[src/rtl/ram4k_arbiter_pkg.sv]
// Shared definitions for the ram4k arbiter: RAM geometry, port ids and the
// lock-owner record used by the arbiter and its picker.
package ram4k_arbiter_pkg;

  localparam int RAM_ADDR_W = 12;
  localparam int RAM_DATA_W = 16;

  localparam logic PORT_CPU = 1'b0;
  localparam logic PORT_DMA = 1'b1;

  typedef struct packed {
    logic valid;
    logic id;
  } owner_t;

  localparam owner_t OWNER_NONE = '{valid: 1'b0, id: 1'b0};

  function automatic logic [1:0] port_onehot(input logic port);
    return port ? 2'b10 : 2'b01;
  endfunction

endpackage

[src/rtl/rr_pick2.sv]
// Two-way winner selection: a locking owner keeps the port while allowed,
// otherwise round-robin on a tie, otherwise the lone requester.
module rr_pick2
  import ram4k_arbiter_pkg::*;
(
  input  logic [1:0] req,
  input  logic       last,
  input  owner_t     owner,
  input  logic       keep,
  output logic [1:0] gnt
);

  // NOTE: every output of a combinational block gets a default first, so no path can infer a latch.
  always_comb begin
    gnt = 2'b00;
    if (owner.valid && req[owner.id] && keep)
      gnt = port_onehot(owner.id);
    else if (&req)
      gnt = port_onehot(~last);
    else
      gnt = req;
  end

endmodule

[src/rtl/ram4k_arbiter.sv]
// Arbitrates CPU (port 0) and loader/DMA (port 1) onto one single-port ram4k,
// with registered read data and a bounded burst lock.
module ram4k_arbiter
  import ram4k_arbiter_pkg::*;
#(
  parameter int ADDR_W   = RAM_ADDR_W,
  parameter int DATA_W   = RAM_DATA_W,
  parameter int MAX_HOLD = 4
) (
  input  logic              clk,
  input  logic              rst_n,
  input  logic              req0,
  input  logic              req1,
  input  logic              we0,
  input  logic              we1,
  input  logic              lock0,
  input  logic              lock1,
  input  logic [ADDR_W-1:0] addr0,
  input  logic [ADDR_W-1:0] addr1,
  input  logic [DATA_W-1:0] wdata0,
  input  logic [DATA_W-1:0] wdata1,
  output logic              gnt0,
  output logic              gnt1,
  output logic              rvalid0,
  output logic              rvalid1,
  output logic [DATA_W-1:0] rdata0,
  output logic [DATA_W-1:0] rdata1,
  output logic [ADDR_W-1:0] ram_address,
  output logic [DATA_W-1:0] ram_in,
  output logic              ram_load,
  input  logic [DATA_W-1:0] ram_out
);

  localparam int HOLD_W = $clog2(MAX_HOLD + 1);
  localparam logic [HOLD_W-1:0] HOLD_MAX = HOLD_W'(MAX_HOLD);

  logic [1:0] req, we, lock;
  assign req  = {req1, req0};
  assign we   = {we1, we0};
  assign lock = {lock1, lock0};

  owner_t            owner_q, owner_d;
  logic              last_q, last_d;
  logic [HOLD_W-1:0] hold_q, hold_d;
  logic [1:0]        rvalid_q, rvalid_d;
  logic [DATA_W-1:0] rdata0_q, rdata0_d, rdata1_q, rdata1_d;

  // Owner may stay while under its hold budget, or indefinitely if the other port is idle.
  logic keep;
  assign keep = lock[owner_q.id] & ((hold_q < HOLD_MAX) | ~req[~owner_q.id]);

  logic [1:0] pick, gnt;
  rr_pick2 u_pick (
    .req   (req),
    .last  (last_q),
    .owner (owner_q),
    .keep  (keep),
    .gnt   (pick)
  );

  assign gnt     = rst_n ? pick : 2'b00;
  assign gnt0    = gnt[0];
  assign gnt1    = gnt[1];

  logic granted, win;
  assign granted = |gnt;
  assign win     = gnt[1];

  always_comb begin
    ram_address = '0;
    ram_in      = '0;
    ram_load    = 1'b0;
    if (granted) begin
      ram_address = win ? addr1  : addr0;
      ram_in      = win ? wdata1 : wdata0;
      ram_load    = we[win];
    end
  end

  always_comb begin
    owner_d  = owner_q;
    hold_d   = hold_q;
    last_d   = last_q;
    rvalid_d = 2'b00;
    rdata0_d = rdata0_q;
    rdata1_d = rdata1_q;
    if (granted) begin
      last_d = win;
      if (!we[win]) begin
        rvalid_d[win] = 1'b1;
        if (win) rdata1_d = ram_out;
        else     rdata0_d = ram_out;
      end
      if (lock[win]) begin
        owner_d = '{valid: 1'b1, id: win};
        if (owner_q.valid && owner_q.id == win)
          hold_d = (hold_q == HOLD_MAX) ? hold_q : hold_q + HOLD_W'(1);
        else
          hold_d = HOLD_W'(1);
      end else begin
        owner_d = OWNER_NONE;
        hold_d  = '0;
      end
    end
  end

  // NOTE: sequential state uses non-blocking assignments so all registers update together at the edge.
  always_ff @(posedge clk) begin
    if (!rst_n) begin
      owner_q  <= OWNER_NONE;
      last_q   <= PORT_DMA;
      hold_q   <= '0;
      rvalid_q <= 2'b00;
      rdata0_q <= '0;
      rdata1_q <= '0;
    end else begin
      owner_q  <= owner_d;
      last_q   <= last_d;
      hold_q   <= hold_d;
      rvalid_q <= rvalid_d;
      rdata0_q <= rdata0_d;
      rdata1_q <= rdata1_d;
    end
  end

  assign rvalid0 = rvalid_q[0];
  assign rvalid1 = rvalid_q[1];
  assign rdata0  = rdata0_q;
  assign rdata1  = rdata1_q;

endmodule
[config.mk]
export PLATFORM = ihp-sg13g2
export DESIGN_NAME = ram4k_arbiter
export DESIGN_NICKNAME = d
export VERILOG_FILES = /design/src/rtl/ram4k_arbiter_pkg.sv /design/src/rtl/rr_pick2.sv /design/src/rtl/ram4k_arbiter.sv
export SDC_FILE = /design/constraint.sdc
export NUM_CORES = 1
export LEC_CHECK = 0
export BUFFER_PORTS_ARGS = -buffer_cell sg13g2_buf_4
export CAP_MARGIN = 20
export CORE_MARGIN = 25
export CORE_UTILIZATION = 48
export CTS_BUF_LIST = sg13g2_buf_4 sg13g2_buf_8
export DETAILED_ROUTE_END_ITERATION = 7
export GPL_ROUTABILITY_DRIVEN = 0
export GPL_TIMING_DRIVEN = 0
export PLACE_DENSITY_LB_ADDON = 0.12
export SLEW_MARGIN = 20
export SYNTH_ARGS = -nofsm -noshare
export SYNTH_HDL_FRONTEND = slang
export SYNTH_SLANG_ARGS = --single-unit
[constraint.sdc]
create_clock -name clk -period 1.8 [get_ports clk]
set_input_delay 0.09 -clock clk [delete_from_list [all_inputs] [get_ports clk]]
set_output_delay 0.09 -clock clk [all_outputs]
set_load 0.02 [all_outputs]
==> results of run 1 <==
==> timing repair <==
item | CTS | global route
gates resized for setup | 19 | 12
pin swaps | 3 | 5
setup endpoints to repair | 44 | 25
setup buffers | 5 | 3
==> area by class of cell <==
| type | instances | share of cell area (%) |
|---|---|---|
| Multi-Input combinational cell | 207 | 28.3 |
| Sequential cell | 40 | 26.7 |
| Timing Repair Buffer | 175 | 33.1 |
| Buffer | 24 | 3.37 |
| Tie cell | 40 | 3.94 |
| Clock buffer | 9 | 1.77 |
| Inverter | 39 | 2.88 |
==> metal layers <==
metal,up-vias,track usage (%),share of wire (%)
Metal1,1502,-,-
Metal2,1281,23.5,55
Metal3,80,12.9,42
Metal4,0,0,3.0
Metal5,-,0,0
==> cell usage after synthesis <==
library cell,instances
buf_4,3
nand3_1,51
inv_1,39
buf_1,14
nor2b_1,3
dfrbpq_1,40
nand2b_1,1
nor2_1,7
buf_2,7
nand2_1,9
tiehi,1
nor3_1,5
and2_1,21
a21o_1,4
a22oi_1,1
or3_1,1
and4_1,2
mux2_1,18
a21oi_1,19
or4_1,2
o21ai_1,54
or2_1,1
and3_1,2
nand4_1,2
buf_8,2
nand3b_1,2
a221oi_1,2
==> report_power, final <==
group          switching (mW)  internal (mW)
registers              0.0138           1.25
logic                   0.225          0.253
clock network           0.183          0.183
==> cell families after synthesis <==
group | synth area share, %
other | 0.161
and+or+nand+nor | 22.2
AOI/OAI and AO/OA | 16.7
DFF | 43.4
muxes | 7.23
buffers and inverters | 10.4
==> flip-flops by register name (all words and copies together), names as in the netlist <==
register and flops:
owner_q 2, last_q 1, rdata1 16, rvalid_q 2, hold_q 3, rdata0 16
==> through the flow <==
step	setup slack (ns)	instance area, µm²	total power, mW
floorplan	0.501	4800	1.47
finish	0.112	7370	2.10
global placement	0.247	6880	1.70
global route	-0.0307	7370	2.19
CTS	0.0120	7300	2.10
detailed placement	-0.279	7050	1.72
==> final timing paths <==
check | start | endpoint | slack [ns] | cells after the start
worst max-delay path | owner_q[0] | ram_address[7] | 0.11 | 13
worst min-delay path | ram_out[1] | rdata0[1] | 0.05 | 3
worst max register to register | owner_q[0] | rdata1[9] | 0.17 | 12
worst min register to register | rdata0[1] | rdata0[1] | 0.32 | 2
==> worst max-delay path: cells and delay by family (launching register included) <==
kind / cells / cell delay, ns
compound gates: 3 / 0.26
simple gates: 2 / 0.15
flops: 1 / 0.20
buf+inv: 8 / 0.78
==> results.ini, run 1 <==
[synthesis]
syn_avg_cell_area_um2=14.4
yosys_warnings=1
yosysTopAreaCellShare_pct=43.4
netlist_instances=313
ys_top_cells_by_area=dfrbpq_1 43%, o21ai_1 11%, nand3_1 10%
syn_area_mm2=0.00452
synthDistinctLibCells=27
ys_seq_area_share_pct=43.4
yosysTopAreaCell=dfrbpq_1
synth_seq_cells=40

[timing]
clock_skew_ns=0.00274
slew_headroom_pct=88.6
worst_hold_slack_ns=0.0467
fin_tns_setup_ns=0
fmax_mhz=592
period_minus_slack_ns=1.69
grt_setup_unrepaired=yes
setup_violations=0
drv_fanout=0
worstMarginPinSlew_ns=0.286
timing.final.crit_share_pct=93.8
hold_violations=0
slew_violations=0

[finish]
nets=616
final_cells=534
final_cell_mix=155 x buf_4, 54 x o21ai_1, 51 x nand3_1
final-seq-area_mm2=0.00196
final_common_cell=buf_4
multiInputGateArea_mm2=0.00209
areaGrowthSynthToFinish_pct=63.1
fillers=378
fin_util_pct=80.8
num_antenna_cells=0
drive_gt1_share_pct=33.1

[worst_setup_path]
cp_data_arrival_time_ns=1.60
cp_common_cell=buf_8
crit_fanout=8
cp-start-kind=flip-flop
critPathRequiredTime_ns=1.71
slowest_stage=dfrbpq_2
crit_chain=buf_8, nand3b_1, a221oi_1, buf_2, buf_8, o21ai_1, buf_2, buf_8, buf_8, buf_8, nand3_1, o21ai_1, buf_4
endpoint_kind=output pin
max_stage_delay_ns=0.20
criticalPathCategory=flip-flop to output pin

[clock_tree]
cts_root_buffer=buf_4
numCtsBuffers=9
clock-sinks=40
cts-htree-levels=3
clk_latency_ns=0.22
clkTransAtPathRegs_ns=0.04
cts_tree=built
clock_path_buffers=2
ctsHoldBuffers=0

[hold_path]
hp-class=input pin to flip-flop

[grt]
grt_max_degree=9
overflow=0
grt_pass1_vias=2836
antenna_found_initial=0
grt.total_usage_pct=8.80
grt_pass1_wl_um=20800

[status]
status=finished, final reports clean

[route]
drc=0
num_vias=2863
metal2_length_um=7830
wl_metal4_um=422
drtAntennaViolNets=0
drt_iter0_drc=254
firstDrtPassIters=4
via_per_inst=5.36
wl_metal3_um=5960
drt-total-wl_um=14200
wl_per_cell_um=26.6

[flow_run]
maxCapViolations=0

[place]
dpl.cell_count=519
io_buffers=143
hpwl_um=12300

[power]
p_leak_nw=179
ir_drop_v=0.00277
cellPowerDensity_mw_per_mm2=286

[floorplanning]
start_util_pct=49.6
fp.dieW_um=147
fp.dieArea_mm2=0.0216
core_area_mm2=0.00912
rows=25
tap_cells=0
ioPinCount=145
die_h_um=147

(Power assumes the default switching activity.)
==> inputs of run 2 (changes only) <==
CORE_UTILIZATION = 52   (was 48)
SKIP_LAST_GASP = 1   (was unset)
clock period = 2.2 ns   (was 1.8 ns; I/O delays follow)
==> run 2 against run 1 <==
  * Sequential share of layout area increased by 0.43 points
  * Hold slack better by 0.017 ns
  * Clock-buffer cell count stayed put
==> results.ini, run 2 (synthesis gave the netlist of run 1 again) <==
[place]
pre_cts_ws_ns=0.0288
placed_area_mm2=0.00705
io_buffers=143
hpwl_um=12800
dpl.cell_count=519

[worst_setup_path]
ff2ff_setup_slack_ns=0.26
criticalPathCategory=flip-flop to output pin
critPathRequiredTime_ns=2.09
cp_data_arrival_time_ns=1.93
r2r_cells=14
crit_start=owner_q[0]
r2r_start=owner_q[0]
r2r_end=rdata1[15]
cp-start-kind=flip-flop
endpoint_kind=output pin
crit_fanout=8

[power]
intPower_mw=1.36
combPwrFrac_pct=22.2
p_sw_mw=0.356
cellPowerDensity_mw_per_mm2=237
pwr-share-seq_pct=60.0
p_sw_share_pct=20.7
p_total_mw=1.72
power_frac_clock_pct=17.9
ir_drop_v=0.00167
p_leak_nw=142

[finish]
areaGrowthSynthToFinish_pct=60.2
fillers=305
fin_area_mm2=0.00724
drive_gt1_share_pct=32.0
final_cells=531
final_common_cell=buf_4
nets=613
num_antenna_cells=0
final_cell_mix=159 x buf_4, 54 x o21ai_1, 51 x nand3_1

[grt]
grt_pass1_vias=2943
overflow=0
antenna_found_initial=0
grt_max_degree=9
grt_pass1_wl_um=22100
grt.total_usage_pct=10.1

[clock_tree]
cts_root_buffer=buf_4
clkTransAtPathRegs_ns=0.04
clk_latency_ns=0.22
numCtsBuffers=9
cts-htree-levels=3
cts_tree=built
clock_path_buffers=2
ctsHoldBuffers=0
clock-sinks=40

[timing]
slew_headroom_pct=86.6
drv_fanout=0
timing.final.crit_share_pct=92.9
clock_skew_ns=0.00422
hold_violations=0
fmax_mhz=489
setup_violations=0
fin_tns_setup_ns=0
fin_ws_ns=0.156
worstMarginPinSlew_ns=0.337
grt_setup_unrepaired=no
slew_violations=0
period_minus_slack_ns=2.04

[route]
firstDrtPassIters=4
drc=0
wl_per_cell_um=27.9
drt-total-wl_um=14800
drt_iter0_drc=228
num_vias=2954
via_per_inst=5.56
drtAntennaViolNets=0

[floorplanning]
rows=24
tap_cells=0
die_h_um=143
core_area_mm2=0.00840
ioPinCount=145
fp.dieArea_mm2=0.0205
start_util_pct=53.8
fp.dieW_um=143

[flow_run]
maxCapViolations=0

[hold_path]
min_to=rdata0[2]
hp-class=input pin to flip-flop
hold_path_depth=3
hp-start=ram_out[2]

[status]
status=finished, final reports clean

-- run 2: cell count changes in the layout (fill, tap and decap cells not counted), sizes merged --
cell  delta
buf      -3
-- run 2: per-stage QoR --
step	util, %	hold WS, ns
5_1_grt	86.1	0.0384
3_3_place_gp	81.8	0.288
2_1_floorplan	-	0.219
6_report	86.1	0.0639
3_5_place_dp	83.9	0.294
4_1_cts	85.7	0.0554
-- run 2: cell type report --
| type | instances | area, µm² | area share (%) |
|---|---|---|---|
| Buffer | 26 | 261 | 3.61 |
| Tie cell | 40 | 290 | 4.01 |
| Sequential cell | 40 | 1960 | 27.1 |
| Multi-Input combinational cell | 207 | 2080 | 28.8 |
| Timing Repair Buffer | 170 | 2300 | 31.8 |
| Clock buffer | 9 | 131 | 1.81 |
| Inverter | 39 | 212 | 2.93 |
-- run 2: what timing repair did --
| action | in CTS | in global routing |
|---|---|---|
| resized for setup | 5 | 5 |
| setup endpoints to repair | 9 | 9 |
| setup buffers | 1 | 2 |
| pin swaps | 2 | 3 |
| cloned | 0 | 0 |
-- run 2: worst max-delay path: stages, from the launching register on --
cell	delay, ns
dfrbpq_1	0.18
buf_4	0.09
buf_4	0.11
nand3b_1	0.08
a221oi_1	0.07
buf_2	0.10
buf_4	0.10
o21ai_1	0.15
buf_2	0.13
buf_2	0.12
buf_2	0.11
buf_2	0.12
nand3_1	0.11
o21ai_1	0.09
buf_4	0.15
-- run 2: per-layer routing --
metal   global-route usage (%)  routed length, µm
Metal5                       0                  0
Metal4                   0.207                605
Metal3                    13.7               5960
Metal2                    28.4               8270
-- run 2: how the worst max path moves through the flow --
stage,endpoint
2_1_floorplan,ram_address[1]
3_3_place_gp,ram_address[0]
3_5_place_dp,ram_address[8]
4_1_cts,ram_address[8]
5_1_grt,ram_address[8]
6_report,ram_address[8]
-- run 2: power by group through the flow --
stage	Combinational (mW)	Clock [mW]	Sequential, mW
after floorplan	0.148	0	1.05
after global placement	0.348	0	1.04
after detailed placement	0.371	0	1.04
after CTS	0.376	0.314	1.03
after global routing	0.410	0.348	1.03
final	0.381	0.307	1.03
==> inputs of run 3 (changes only) <==
CORE_UTILIZATION = 44   (was 52)
clock period = 1.8 ns   (was 2.2 ns; I/O delays follow)
==> run 3 against run 2 <==
  * First-iteration DRC count is 5.7% higher
  * Cell count is 2.4% higher
  * Die area increased by 12%
  * Clock power increased by 25%
  * Hold slack got worse by 0.019 ns
  * Critical endpoint is now ram_address[6]
  * Largest cell class unchanged
==> results.ini, run 3 (synthesis gave the netlist of run 1 again) <==
[status]
status=finished, final reports clean

[timing]
worstMarginPinSlew_ns=0.322
fmax_mhz=590
drv_fanout=0
hold_violations=0
timing.final.crit_share_pct=94.2
slew_headroom_pct=87.2
slew_violations=0
clock_skew_ns=0.00381
period_minus_slack_ns=1.69
fin_ws_ns=0.105
setup_violations=0

[grt]
grt_pass1_wl_um=22800
grt_pass1_vias=2974
overflow=0
grt.total_usage_pct=8.87
antenna_found_initial=0
grt_max_degree=9

[clock_tree]
cts_tree=built
cts-htree-levels=3
ctsHoldBuffers=0
clk_latency_ns=0.22
numCtsBuffers=9
clock-sinks=40
cts_root_buffer=buf_4
clock_path_buffers=2
clkTransAtPathRegs_ns=0.04

[place]
hpwl_um=12700
io_buffers=143
pre_cts_ws_ns=-0.316
dpl.cell_count=519
placed_area_mm2=0.00705

[floorplanning]
fp.dieArea_mm2=0.0229
core_area_mm2=0.00991
ioPinCount=145
rows=26
tap_cells=0
fp.dieW_um=151
die_h_um=151
start_util_pct=45.6

[worst_setup_path]
cp_data_arrival_time_ns=1.60
cp-start-kind=flip-flop
crit_fanout=8
max_stage_delay_ns=0.21
crit_chain=buf_8, nand3b_1, a221oi_1, buf_2, o21ai_1, nand2_2, buf_2, buf_8, buf_8, buf_8, o21ai_1, buf_4
criticalPathCategory=flip-flop to output pin
slowest_stage=dfrbpq_2
critPathRequiredTime_ns=1.71
endpoint_kind=output pin
cp_common_cell=buf_8

[route]
num_vias=3018
firstDrtPassIters=4
drc=0
via_per_inst=5.55
drtAntennaViolNets=0
drt_iter0_drc=241
wl_per_cell_um=27.8
drt-total-wl_um=15100

[finish]
fillers=476
areaGrowthSynthToFinish_pct=64.3
final_cell_mix=155 x buf_4, 54 x o21ai_1, 51 x nand3_1
nets=626
num_antenna_cells=0
fin_area_mm2=0.00742
final_cells=544
drive_gt1_share_pct=32.5
final_common_cell=buf_4
fin_util_pct=74.9

[power]
ir_drop_v=0.00464
p_leak_nw=217
p_total_mw=2.13
cellPowerDensity_mw_per_mm2=287

[flow_run]
maxCapViolations=0

[hold_path]
hp-class=input pin to flip-flop

## run 3: stage by stage
stage,setup TNS (ns),hold slack [ns]
final,0,0.0453
after global routing,-0.0172,0.0257
after CTS,0,0.0358
after detailed placement,-4.36,0.276
after global placement,0,0.268
after floorplan,0,0.199
## run 3: cell type report
cell class / count / area [µm²] / area share (%)
plain buffers: 23 / 243 / 3.27
multi-input cells: 207 / 2090 / 28.1
inverters: 39 / 212 / 2.86
tie cells: 40 / 290 / 3.91
clock buffers: 9 / 131 / 1.76
repair buffers: 186 / 2500 / 33.7
flip-flops and latches: 40 / 1960 / 26.4
## run 3: worst paths after layout
kind                    start             end  slack, ns  depth (start not counted)
setup / recovery   owner_q[0]  ram_address[6]       0.11                         12
hold / removal    ram_out[12]      rdata0[12]       0.05                          3
setup reg to reg   owner_q[0]      rdata0[10]       0.14                         11
hold reg to reg     rdata0[3]       rdata0[3]       0.31                          2
## run 3: critical path, delay by kind of cell (launching register included)
family	cells	cell delay, ns
simple gates	2	0.16
compound gates	3	0.35
flops	1	0.21
buf+inv	7	0.68
## run 3: what timing repair did
item / in CTS / in global routing
pin swaps: 4 / 8
setup buffers: 19 / 5
endpoints found under the setup margin: 44 / 39
resized for setup: 16 / 16
endpoints found under the hold margin: 0 / 0
## run 3: per-layer routing
layer   wire length, µm  vias up  GRT usage, %
Metal1                -     1521             -
Metal2             8550     1413          24.2
Metal3             6200       82          12.5
Metal4              349        2         0.136
Metal5                1        -             0
## run 3: power by group
part / internal, mW / switching, mW
clock: 0.183 / 0.199
combinational: 0.254 / 0.233
sequential: 1.25 / 0.0142
total: 1.68 / 0.446
